[src/rtl/fetch_unit.sv]
// Instruction fetch unit: one outstanding memory read, a decode holding register
// and a one-entry skid buffer, with flush redirect and misaligned-PC detection.
module fetch_unit #(
    parameter logic [31:0] RESET_PC = 32'h0000_3000
) (
    input  logic        clk,
    input  logic        reset,
    input  logic [31:0] PC,
    output logic        PC_EN,
    input  logic        flush,
    output logic        imem_req,
    output logic [31:0] imem_addr,
    input  logic        imem_rvalid,
    input  logic [31:0] imem_rdata,
    output logic [31:0] IR_D,
    output logic [31:0] PC4_D,
    output logic        valid_D,
    input  logic        stall_D,
    output logic        adel_D
);

    typedef enum logic [1:0] {
        S_REQ  = 2'd0,
        S_WAIT = 2'd1,
        S_FULL = 2'd2
    } state_t;

    state_t      state_r;
    state_t      state_s;
    logic        drop_r;
    logic        drop_s;

    logic        valid_r;
    logic [31:0] ir_r;
    logic [31:0] pc4_r;
    logic        adel_r;
    logic        skid_vld_r;
    logic [31:0] skid_ir_r;
    logic [31:0] skid_pc4_r;
    logic        skid_adel_r;

    logic        xfer_s;
    logic        out_free_s;
    logic        slot_free_s;
    logic        misal_s;
    logic        acc_s;
    logic [31:0] acc_ir_s;
    logic        acc_adel_s;
    logic        pc_en_s;
    logic        req_s;
    logic        valid_nxt_s;
    logic        skid_nxt_s;

    assign xfer_s      = valid_r & ~stall_D;
    assign out_free_s  = ~valid_r | xfer_s;
    assign slot_free_s = out_free_s | ~skid_vld_r;
    assign misal_s     = (PC[1:0] != 2'b00);

    // State register and drop flag
    always_ff @(posedge clk or negedge reset) begin
        if (!reset) begin
            state_r <= S_REQ;
            drop_r  <= 1'b0;
        end else begin
            state_r <= state_s;
            drop_r  <= drop_s;
        end
    end

    // Output decode: request, PC enable and the word accepted this cycle
    always_comb begin
        acc_s      = 1'b0;
        acc_ir_s   = 32'h0000_0000;
        acc_adel_s = 1'b0;
        pc_en_s    = 1'b0;
        req_s      = 1'b0;
        case (state_r)
            S_REQ: begin
                if (flush) begin
                    pc_en_s = 1'b1;
                end else if (slot_free_s && misal_s) begin
                    acc_s      = 1'b1;
                    acc_adel_s = 1'b1;
                    pc_en_s    = 1'b1;
                end else if (slot_free_s) begin
                    req_s = 1'b1;
                end else begin
                    req_s = 1'b0;
                end
            end
            S_WAIT: begin
                if (flush) begin
                    pc_en_s = 1'b1;
                end else if (imem_rvalid && !drop_r) begin
                    acc_s    = 1'b1;
                    acc_ir_s = imem_rdata;
                    pc_en_s  = 1'b1;
                end else begin
                    pc_en_s = 1'b0;
                end
            end
            S_FULL: begin
                if (flush) begin
                    pc_en_s = 1'b1;
                end else begin
                    pc_en_s = 1'b0;
                end
            end
            default: begin
                pc_en_s = 1'b0;
            end
        endcase
    end

    // Occupancy of output register and skid buffer after this edge
    always_comb begin
        valid_nxt_s = 1'b0;
        skid_nxt_s  = 1'b0;
        if (flush) begin
            valid_nxt_s = 1'b0;
            skid_nxt_s  = 1'b0;
        end else if (out_free_s) begin
            valid_nxt_s = skid_vld_r | acc_s;
            skid_nxt_s  = skid_vld_r & acc_s;
        end else begin
            valid_nxt_s = 1'b1;
            skid_nxt_s  = skid_vld_r | acc_s;
        end
    end

    // Next-state logic; a flush with no response pending marks the in-flight word for discard
    always_comb begin
        state_s = state_r;
        drop_s  = drop_r;
        case (state_r)
            S_REQ: begin
                if (req_s) begin
                    state_s = S_WAIT;
                end else if (valid_nxt_s && skid_nxt_s) begin
                    state_s = S_FULL;
                end else begin
                    state_s = S_REQ;
                end
            end
            S_WAIT: begin
                if (imem_rvalid) begin
                    drop_s  = 1'b0;
                    state_s = (valid_nxt_s && skid_nxt_s) ? S_FULL : S_REQ;
                end else if (flush) begin
                    drop_s  = 1'b1;
                    state_s = S_WAIT;
                end else begin
                    state_s = S_WAIT;
                end
            end
            S_FULL: begin
                if (valid_nxt_s && skid_nxt_s) begin
                    state_s = S_FULL;
                end else begin
                    state_s = S_REQ;
                end
            end
            default: begin
                state_s = S_REQ;
                drop_s  = 1'b0;
            end
        endcase
    end

    // Decode holding register and skid buffer; the skid entry always drains first
    always_ff @(posedge clk or negedge reset) begin
        if (!reset) begin
            valid_r     <= 1'b0;
            ir_r        <= 32'h0000_0000;
            pc4_r       <= RESET_PC;
            adel_r      <= 1'b0;
            skid_vld_r  <= 1'b0;
            skid_ir_r   <= 32'h0000_0000;
            skid_pc4_r  <= 32'h0000_0000;
            skid_adel_r <= 1'b0;
        end else if (flush) begin
            valid_r    <= 1'b0;
            skid_vld_r <= 1'b0;
        end else if (out_free_s) begin
            if (skid_vld_r) begin
                valid_r    <= 1'b1;
                ir_r       <= skid_ir_r;
                pc4_r      <= skid_pc4_r;
                adel_r     <= skid_adel_r;
                skid_vld_r <= acc_s;
                if (acc_s) begin
                    skid_ir_r   <= acc_ir_s;
                    skid_pc4_r  <= PC + 32'd4;
                    skid_adel_r <= acc_adel_s;
                end
            end else if (acc_s) begin
                valid_r <= 1'b1;
                ir_r    <= acc_ir_s;
                pc4_r   <= PC + 32'd4;
                adel_r  <= acc_adel_s;
            end else begin
                valid_r <= 1'b0;
            end
        end else if (acc_s) begin
            skid_vld_r  <= 1'b1;
            skid_ir_r   <= acc_ir_s;
            skid_pc4_r  <= PC + 32'd4;
            skid_adel_r <= acc_adel_s;
        end
    end

    assign PC_EN     = pc_en_s & reset;
    assign imem_req  = req_s & reset;
    assign imem_addr = PC;
    assign IR_D      = ir_r;
    assign PC4_D     = pc4_r;
    assign valid_D   = valid_r;
    assign adel_D    = adel_r;

endmodule
[config.mk]
export PLATFORM = ihp-sg13g2
export DESIGN_NAME = fetch_unit
export DESIGN_NICKNAME = d
export VERILOG_FILES = /design/src/rtl/fetch_unit.sv
export SDC_FILE = /design/constraint.sdc
export NUM_CORES = 1
export LEC_CHECK = 0
export BUFFER_PORTS_ARGS = -buffer_cell sg13g2_buf_2
export CAP_MARGIN = 20
export CORE_MARGIN = 24
export CORE_UTILIZATION = 59
export CTS_CLUSTER_SIZE = 4
export DETAILED_ROUTE_END_ITERATION = 8
export HOLD_SLACK_MARGIN = 0.08
export PLACE_DENSITY = 0.87
export SLEW_MARGIN = 20
export SYNTH_ARGS = -nofsm -noshare
export SYNTH_HDL_FRONTEND = slang
export SYNTH_SLANG_ARGS = --single-unit
[constraint.sdc]
create_clock -name clk -period 2 [get_ports clk]
set_clock_uncertainty 0.15 [all_clocks]
set_input_delay 0.1 -clock clk [delete_from_list [all_inputs] [get_ports clk]]
set_output_delay 0.1 -clock clk [all_outputs]
set_load 0.02 [all_outputs]
# Yosys cells after proc, flatten, opt, wreduce, memory -nomap -nowiden
# Cells that the tools add are included.
dict set report word_totals {
  register_bits 135
  inputBits 69
  out_inout_bits 100
  wordCells 90
}
dict set report classes {
  add_sub_neg 1
  n_eq_ne 4
  mux 50
  n_bitwise 12
  n_reduce_logical 13
}
# op count
set op_table {}
lappend op_table {{$mux 32} 12}
lappend op_table {{$add 32x3->32 const B} 1}
lappend op_table {{$mux 1} 31}
lappend op_table {{$mux 2} 3}
lappend op_table {{$pmux 2 s3} 1}
lappend op_table {{$reduce_bool 2->1} 3}
lappend op_table {{$not 1->1} 5}
lappend op_table {{$and 1x1->1} 4}
lappend op_table {{$pmux 1 s2} 2}
lappend op_table {{$reduce_and 2->1} 2}
lappend op_table {{$logic_and 1x1->1} 3}
lappend op_table {{$ne 3x3->1 const B} 1}
lappend op_table {{$or 1x1->1} 3}
lappend op_table {{$pmux 1 s3} 1}
lappend op_table {{$reduce_and 3->1} 1}
lappend op_table {{$reduce_bool 3->1} 1}
lappend op_table {{$eq 2x1->1 const B} 1}
lappend op_table {{$eq 2x2->1 const B} 1}
lappend op_table {{$logic_not 2->1} 1}
lappend op_table {{$ne 2x2->1 const B} 1}
lappend op_table {{$reduce_or 2->1} 1}
lappend op_table {{$logic_not 1->1} 1}

# Depth between registers and ports, before layout
# Gate-level depths: netlist of the first run.
dict set report logic_depth {
  ltp_word 15
  depth_mapped 10
  mapped_depth_nobuf 5
}

# Worst setup path after synthesis of the first run
# Ideal clock, no wire load.
dict set report synth_timing {
  path_type {register to register}
  startpoint {register valid_r, in the netlist valid_D}
  endpoint {register pc4_r[24], in the netlist PC4_D[24]}
  setup_time_ps 139
  t_arrival_ps 1044
  required_time_ps 1711
  setup_slack_ps 667
  path_stages_with_launch 8
  path_buffers 3
  period_less_slack_ps 1333
  cell_sequence {dfrbpq_1 > and2_1 > buf_1 > nor2_1 > nand2b_1 > buf_2 > buf_4 > a221oi_1}
}
dict set report synth_between {
  elab_chain_cells 9
  elab_cells_between_ends 10
  cone_classes {mux (3); bitwise (4); reduce/logical (3)}
}
# element line
set synth_rtl {}
lappend synth_rtl {{start, declared} 33} ;# logic valid_r;
lappend synth_rtl {{start signal, assigned} 173} ;# valid_r <= 1'b0;
lappend synth_rtl {{start signal, assigned} 182} ;# valid_r <= 1'b0;
lappend synth_rtl {{start signal, assigned} 186} ;# valid_r <= 1'b1;
lappend synth_rtl {{$and 1x1->1 / $not 1->1 (equally long branches)} {54, 55}}
lappend synth_rtl {{$or 1x1->1 *} 55} ;# assign out_free_s = ~valid_r | xfer_s;
lappend synth_rtl {{$or 1x1->1} 56} ;# assign slot_free_s = out_free_s | ~skid_vld_r;
lappend synth_rtl {{$logic_and 1x1->1} 81} ;# end else if (slot_free_s && misal_s) begin
lappend synth_rtl {{$mux 1} 81}
lappend synth_rtl {{$mux 1} 79} ;# if (flush) begin
lappend synth_rtl {{$pmux 1 s2} 77} ;# case (state_r)
lappend synth_rtl {{$reduce_bool 2->1 (no source line)} --}
lappend synth_rtl {{$reduce_and 3->1 (no source line) *} --}
lappend synth_rtl {{end signal, assigned} 188} ;# pc4_r <= skid_pc4_r;
lappend synth_rtl {{end signal, assigned} 199} ;# pc4_r <= PC + 32'd4;
lappend synth_rtl {{end, declared} 35} ;# logic [31:0] pc4_r;
# Mark *: on every way between the ends. The rest lies on a longest branch, timed or not.
# A chain may end at the register's enable or synchronous reset.

# Worst setup path after layout of the first run
dict set report layout_timing {
  startpoint {input PC[2]}
  endpoint {register pc4_r[25], in the netlist PC4_D[25]}
}
dict set report layout_between {
  elab_chain_cells 3
}
# element line
set layout_rtl {}
lappend layout_rtl {{start, declared} 8} ;# input logic [31:0] PC,
lappend layout_rtl {{$add 32x3->32} 199}
lappend layout_rtl {{$mux 32} 196} ;# end else if (acc_s) begin
lappend layout_rtl {{$mux 32} 185} ;# if (skid_vld_r) begin
# Every way passes these cells. The select of a mux whose other input is x is not followed.

==> key figures, run 1 <==
Min path
  – WHS Endpoint: skid_pc4_r[20]$_DFFE_PN0P_
  – Worst Hold Launch: skid_pc4_r[20]$_DFFE_PN0P_
  – HP Class: flip-flop to flip-flop
  – Hold path cells: 2

STA
  – Final setup vio count: 0
  – Rel. slew slack: 0.8693
  – Crit path time final: 1.920 ns
  – Hold Violations, Final: 0
  – Max Transition Viols Final: 0
  – Setup ws final: 0.08031 ns
  – Worst slew pin tran: 0.3278 ns
  – Final period util: 0.9598
  – Pins over their fanout limit: 1
  – Fmax: 0.5209 GHz
  – Setup_tns: 0 ns
  – Hold_ws: 0.1354 ns

Layout
  – Area Growth Syn to Fin: 36.62%
  – NumNets Final: 1,144
  – Post-route cell area: 17,170 um2
  – Most frequent cells in the layout: buf_2, dfrbpq_1, nand2_1
  – Ant. Diodes: 0
  – Fraction of layout cells with a size suffix above 1: 0.2259
  – Commonest non-fill, non-tap cell in the layout: buf_2

Power and ir drop
  – Comb pwr share: 0.136
  – Power Density: 537.4 nW/um2
  – Net Sw Frac: 0.2058
  – Clock power frac: 0.367
  – P_leak: 380.5 nW
  – Internal Power: 7.326 mW
  – VDD IR max: 8.205 mV
  – Sw power: 1.899 mW
  – Seq pwr share: 0.498
  – Power Total: 9.226 mW

Critical path
  – Reg-to-Reg End: skid_ir_r[19]$_DFFE_PN0P_
  – Worst Path Max Fanout: 8
  – Worst Path Arrival: 1.98 ns
  – Crit-path cells: dlygate4sd3_1, buf_2, nand4_1, buf_4, buf_1, or3_2, nor4_2, xnor2_1, dlygate4sd3_1, a221oi_1
  – CP Capture Type: flip-flop
  – Slowest stage delay, CP: 0.43 ns
  – CP max-delay cell: dlygate4sd3_1
  – Kind of critical path: input pin to flip-flop
  – CP most frequent cell: dlygate4sd3_1
  – CP startpoint kind: input pin
  – Top Family by Delay on Critical Path: buffers and inverters
  – Critical path required time: 2.06 ns
  – FF-to-FF path depth: 8
  – R2R Setup Slk: 0.15 ns
  – Worst path buffer plus inverter count: 5
  – Worst r2r src: state_r[0]$_DFF_PN0_

Floorplan
  – Starting Density: 0.6157
  – Well Taps: 0
  – Die Wd: 193.9 um
  – Core area: 20,410 um2
  – Die Y: 193.9 um
  – Row count: 37
  – Die Footprint: 37,610 um2
  – IO Count: 169

Placed design
  – Placed Area: 14,010 um2
  – Port Buffer Count: 168
  – Place WS: 0.2504 ns
  – Final Wtd Congestion: 0.5664
  – DP HPWL: 20.90 mm

Detailed routing
  – DRC Markers: 0
  – WL/cell: 30.42 um
  – Vias per cell: 6.410
  – Drt first pass iters: 5
  – DRT Wirelength: 32.85 mm
  – ANT nets after route: 0
  – Vias: 6,923
  – Initial DRC Count: 705

GRT
  – Vias in the first global route: 6,652
  – First-pass GRT wire length: 47.69 mm
  – Grt ovf: 0
  – Initial antenna violation count: 0
  – Largest net degree at the start of global routing: 17
  – Overall Global Routing Usage: 0.1124

CTS
  – CTS Sinks: 135
  – Max Buffers Root-to-Sink: 3
  – Cts bufs inserted: 49
  – Htree depth: 5
  – Clock Pin Slew Worst Setup and Hold Paths: 0.02 ns
  – CTS tree: built
  – Root buffer cell: buf_8
  – Worst-skew pair later-pin latency: 0.36 ns

Status
  – Failing checks: fanout limit
  – Outcome: complete, but fails checks

Logic synthesis
  – Unique cell type count in the Yosys netlist: 31
  – Post-Syn Instances: 752
  – Syn nets: 821
  – YS warnings: 1
  – Sequential cell area fraction in the yosys report: 0.5264
  – Synth Area per Inst: 16.71 um2
  – Flops & latches, synth: 135
  – Post-Syn Area: 12,560 um2

Job
  – Max-cap violations: 0
## power by group through the flow
| stage | registers [mW] | logic, mW | clock network, mW |
|---|---|---|---|
| finish | 4.59 | 1.25 | 3.38 |
| global route | 4.63 | 1.36 | 3.54 |
| CTS | 4.58 | 1.22 | 3.37 |
| detailed placement | 4.61 | 1.10 | 0 |
| global placement | 4.59 | 1.06 | 0 |
| floorplan | 4.67 | 0.536 | 0 |
## kinds of logic (layout without fill, tap and decap cells)
kind of cell              count (synthesis)  after routing  synth area share
and+or+nand+nor                         239            239            0.1645
AOI/OAI and AO/OA                       154            154            0.1193
xor gates and xnor gates                 22             22           0.02542
muxes                                    55             55           0.07943
DFF                                     135            135            0.5264
buffers and inverters                   147            475           0.08492
## layer usage
metal / up-vias / wire length, um / global-route usage / part of all wire
Metal2: 3219 / 17030 / 0.2956 / 0.52
Metal1: 3301 / - / - / -
Metal3: 397 / 13550 / 0.1646 / 0.41
Metal5: - / 60 / 0 / 0.0018
Metal4: 6 / 2210 / 0.004679 / 0.067
## repair_timing
| item | 4_1_cts | 5_1_grt |
|---|---|---|
| setup buffers | 0 | 17 |
| gates resized for setup | 0 | 8 |
| hold buffers | 89 | 0 |
| endpoints found under the hold margin | 156 | 0 |
| setup endpoints to repair | 0 | 36 |
## flip-flops by register name (all words and copies together), names as in the netlist
signal and flops:
IR_D 32, skid_vld_r 1, skid_pc4_r 32, state_r 2, drop_r 1, PC4_D 32
adel_D 1, skid_adel_r 1, skid_ir_r 32, valid_D 1
## area by class of cell
type                            count  area, um2
Multi-Input combinational cell    470       4908
Sequential cell                   135       6613
Fill cell                         639       3242
Clock buffer                       49       1504
Inverter                           57      310.3
Clock inverter                      7      38.10
Timing Repair Buffer              362       3792
## worst register-to-register path: stages (launching register included)
cell and delay [ns]:
dfrbpq_1 0.22, buf_1 0.13, nor4_1 0.29, o21ai_1 0.17
buf_1 0.12, buf_1 0.12, a22oi_1 0.11, dlygate4sd3_1 0.40
inv_1 0.03
## synthesized netlist by cell type
cell      instances  area share
a21o_1            2      0.0020
a21oi_1          19       0.014
a21oi_2           1      0.0012
a221oi_1          5      0.0058
a22oi_1          35       0.030
and2_1            4      0.0029
and3_1            2      0.0020
and4_1            2      0.0023
buf_1            65       0.038
buf_2            16       0.012
buf_4             8      0.0092
buf_8             1      0.0019
dfrbpq_1        135        0.53
inv_1            57       0.025
mux2_1           55       0.079
nand2_1         118       0.068
nand2_2           1     0.00087
nand2b_1          4      0.0029
nand3_1          28       0.020
nand3b_1          4      0.0040
nand4_1          13       0.011
nor2_1           18       0.010
nor3_1           17       0.012
nor4_1           14       0.012
nor4_2            2      0.0035
o21ai_1          92       0.066
or2_1             3      0.0022
or3_1             7      0.0071
or4_1             2      0.0023
xnor2_1          14       0.016
xor2_1            8      0.0092
## worst max-delay path by stage
stage                          from                         end  cells after the start
6_report                      PC[2]       PC4_D[25]$_DFFE_PN0P_                     10
5_1_grt                       PC[2]       PC4_D[25]$_DFFE_PN0P_                     10
3_3_place_gp   state_r[0]$_DFF_PN0_   skid_pc4_r[5]$_DFFE_PN0P_                      8
2_1_floorplan   valid_D$_DFFE_PN0P_       PC4_D[24]$_DFFE_PN0P_                      7
3_5_place_dp   state_r[0]$_DFF_PN0_         IR_D[1]$_DFFE_PN0P_                      9
4_1_cts                      PC[23]  skid_pc4_r[28]$_DFFE_PN0P_                      9
## stage by stage
stage | utilization | cells
final | 0.8411 | 1080
after CTS | 0.8331 | 1064
after floorplan | - | 752
after global placement | 0.6863 | 919
after global routing | 0.8411 | 1080
after detailed placement | 0.6863 | 919
No activity file was read; power rests on OpenSTA's default activity.
==> run 2, diff against run 1 <==
--- a/config.mk
+++ b/config.mk
@@ -5,7 +5,7 @@
 export SDC_FILE = /design/constraint.sdc
 export NUM_CORES = 1
 export LEC_CHECK = 0
-export BUFFER_PORTS_ARGS = -buffer_cell sg13g2_buf_2
+export BUFFER_PORTS_ARGS = -buffer_cell sg13g2_buf_4
 export CAP_MARGIN = 20
 export CORE_MARGIN = 24
 export CORE_UTILIZATION = 59
==> key figures, run 2 (synthesis results as in run 1) <==
CTS
  – Htree depth: 5
  – Clock Pin Slew Worst Setup and Hold Paths: 0.02 ns
  – Root buffer cell: buf_8
  – CTS tree: built
  – Worst-skew pair later-pin latency: 0.36 ns
  – CTS Sinks: 135
  – Cts bufs inserted: 49
  – Max Buffers Root-to-Sink: 3

Status
  – Outcome: complete, but fails checks
  – Failing checks: fanout limit

Critical path
  – R2R Setup Slk: 0.11 ns
  – CP Capture Type: flip-flop
  – Worst Path Arrival: 1.99 ns
  – CP startpoint kind: input pin
  – Kind of critical path: input pin to flip-flop
  – Worst Path Max Fanout: 8
  – Critical path required time: 2.07 ns

Detailed routing
  – WL/cell: 32.41 um
  – Drt first pass iters: 4
  – Vias: 7,062
  – ANT nets after route: 0
  – Initial DRC Count: 623
  – DRT Wirelength: 34.65 mm
  – DRC Markers: 0
  – Vias per cell: 6.606

Floorplan
  – Row count: 37
  – Die Wd: 193.9 um
  – Starting Density: 0.6157
  – Well Taps: 0
  – IO Count: 169
  – Die Y: 193.9 um
  – Core area: 20,410 um2
  – Die Footprint: 37,610 um2

Layout
  – Most frequent cells in the layout: buf_4, dfrbpq_1, nand2_1
  – NumNets Final: 1,133
  – Layout fillers: 555
  – Commonest non-fill, non-tap cell in the layout: buf_4
  – Ant. Diodes: 0
  – Fraction of layout cells with a size suffix above 1: 0.2170
  – Area Growth Syn to Fin: 42.80%
  – Finished Layout Cells: 1,069

STA
  – Final period util: 0.9611
  – Rel. slew slack: 0.8359
  – Worst slew pin tran: 0.4114 ns
  – Crit path time final: 1.922 ns
  – Hold Violations, Final: 0
  – Final setup vio count: 0
  – Fmax: 0.5202 GHz
  – Pins over their fanout limit: 1
  – Max Transition Viols Final: 0

Power and ir drop
  – VDD IR max: 8.186 mV
  – Power Density: 524.2 nW/um2
  – Power Total: 9.405 mW
  – P_leak: 359.0 nW

Placed design
  – DP HPWL: 22.19 mm
  – Port Buffer Count: 168
  – Cell count after placement: 918
  – Final Wtd Congestion: 0.5850

GRT
  – Grt ovf: 0
  – Overall Global Routing Usage: 0.1221
  – Vias in the first global route: 6,962
  – Initial antenna violation count: 0
  – Largest net degree at the start of global routing: 17
  – First-pass GRT wire length: 51.93 mm

Min path
  – HP Class: flip-flop to flip-flop

Job
  – Max-cap violations: 0
run 2: area by class of cell:
cell class	instances	area (um2)	share of cell area
Sequential cell	135	6613	0.3686
Multi-Input combinational cell	470	4917	0.2740
Timing Repair Buffer	351	4560	0.2541
Clock buffer	49	1504	0.08383
Inverter	57	310.3	0.01729
Clock inverter	7	38.10	0.002124
run 2: power by group:
part | internal, mW | switching (mW)
logic | 0.687 | 0.698
clock network | 2.38 | 1.02
registers | 4.38 | 0.239
run 2: critical path, stage by stage:
cell	delay, ns
dlygate4sd3_1	0.35
buf_4	0.11
nand3_1	0.35
or4_1	0.36
or3_1	0.19
nand3_1	0.05
dlygate4sd3_1	0.38
nand4_1	0.10
run 2: what timing repair did:
| action | 4_1_cts | 5_1_grt |
|---|---|---|
| setup endpoints to repair | 0 | 8 |
| setup buffers | 0 | 9 |
| hold endpoints to repair | 146 | 0 |
| hold buffers | 88 | 0 |
| resized for setup | 0 | 4 |
run 2: final timing paths:
check	start	end	cells after the start
setup / recovery	PC[11]	PC4_D[29]$_DFFE_PN0P_	8
hold / removal	skid_pc4_r[26]$_DFFE_PN0P_	skid_pc4_r[26]$_DFFE_PN0P_	2
min in group asynchronous	reset	skid_pc4_r[29]$_DFFE_PN0P_	2
setup reg to reg	state_r[0]$_DFF_PN0_	state_r[1]$_DFF_PN0_	7
hold reg to reg	skid_pc4_r[26]$_DFFE_PN0P_	skid_pc4_r[26]$_DFFE_PN0P_	2
max in group asynchronous	reset	IR_D[25]$_DFFE_PN0P_	5
run 2: layer usage:
layer   track usage  routed length [um]
Metal5            0                  18
Metal4      0.01080                2713
Metal3       0.1698               13850
Metal2       0.3273               18060
run 2: stage by stage:
step / area [um2] / setup WS (ns) / utilization / TNS [ns] / hold WS [ns]
2_1_floorplan: 12560 / 0.6667 / - / 0 / 0.04701
3_3_place_gp: 14890 / 0.3561 / 0.7298 / 0 / 0.09744
3_5_place_dp: 14890 / 0.2456 / 0.7298 / 0 / 0.1014
4_1_cts: 17870 / 0.03236 / 0.8758 / 0 / 0.1323
5_1_grt: 17940 / -0.03245 / 0.8792 / -0.08385 / 0.1478
6_report: 17940 / 0.07783 / 0.8792 / 0 / 0.1390
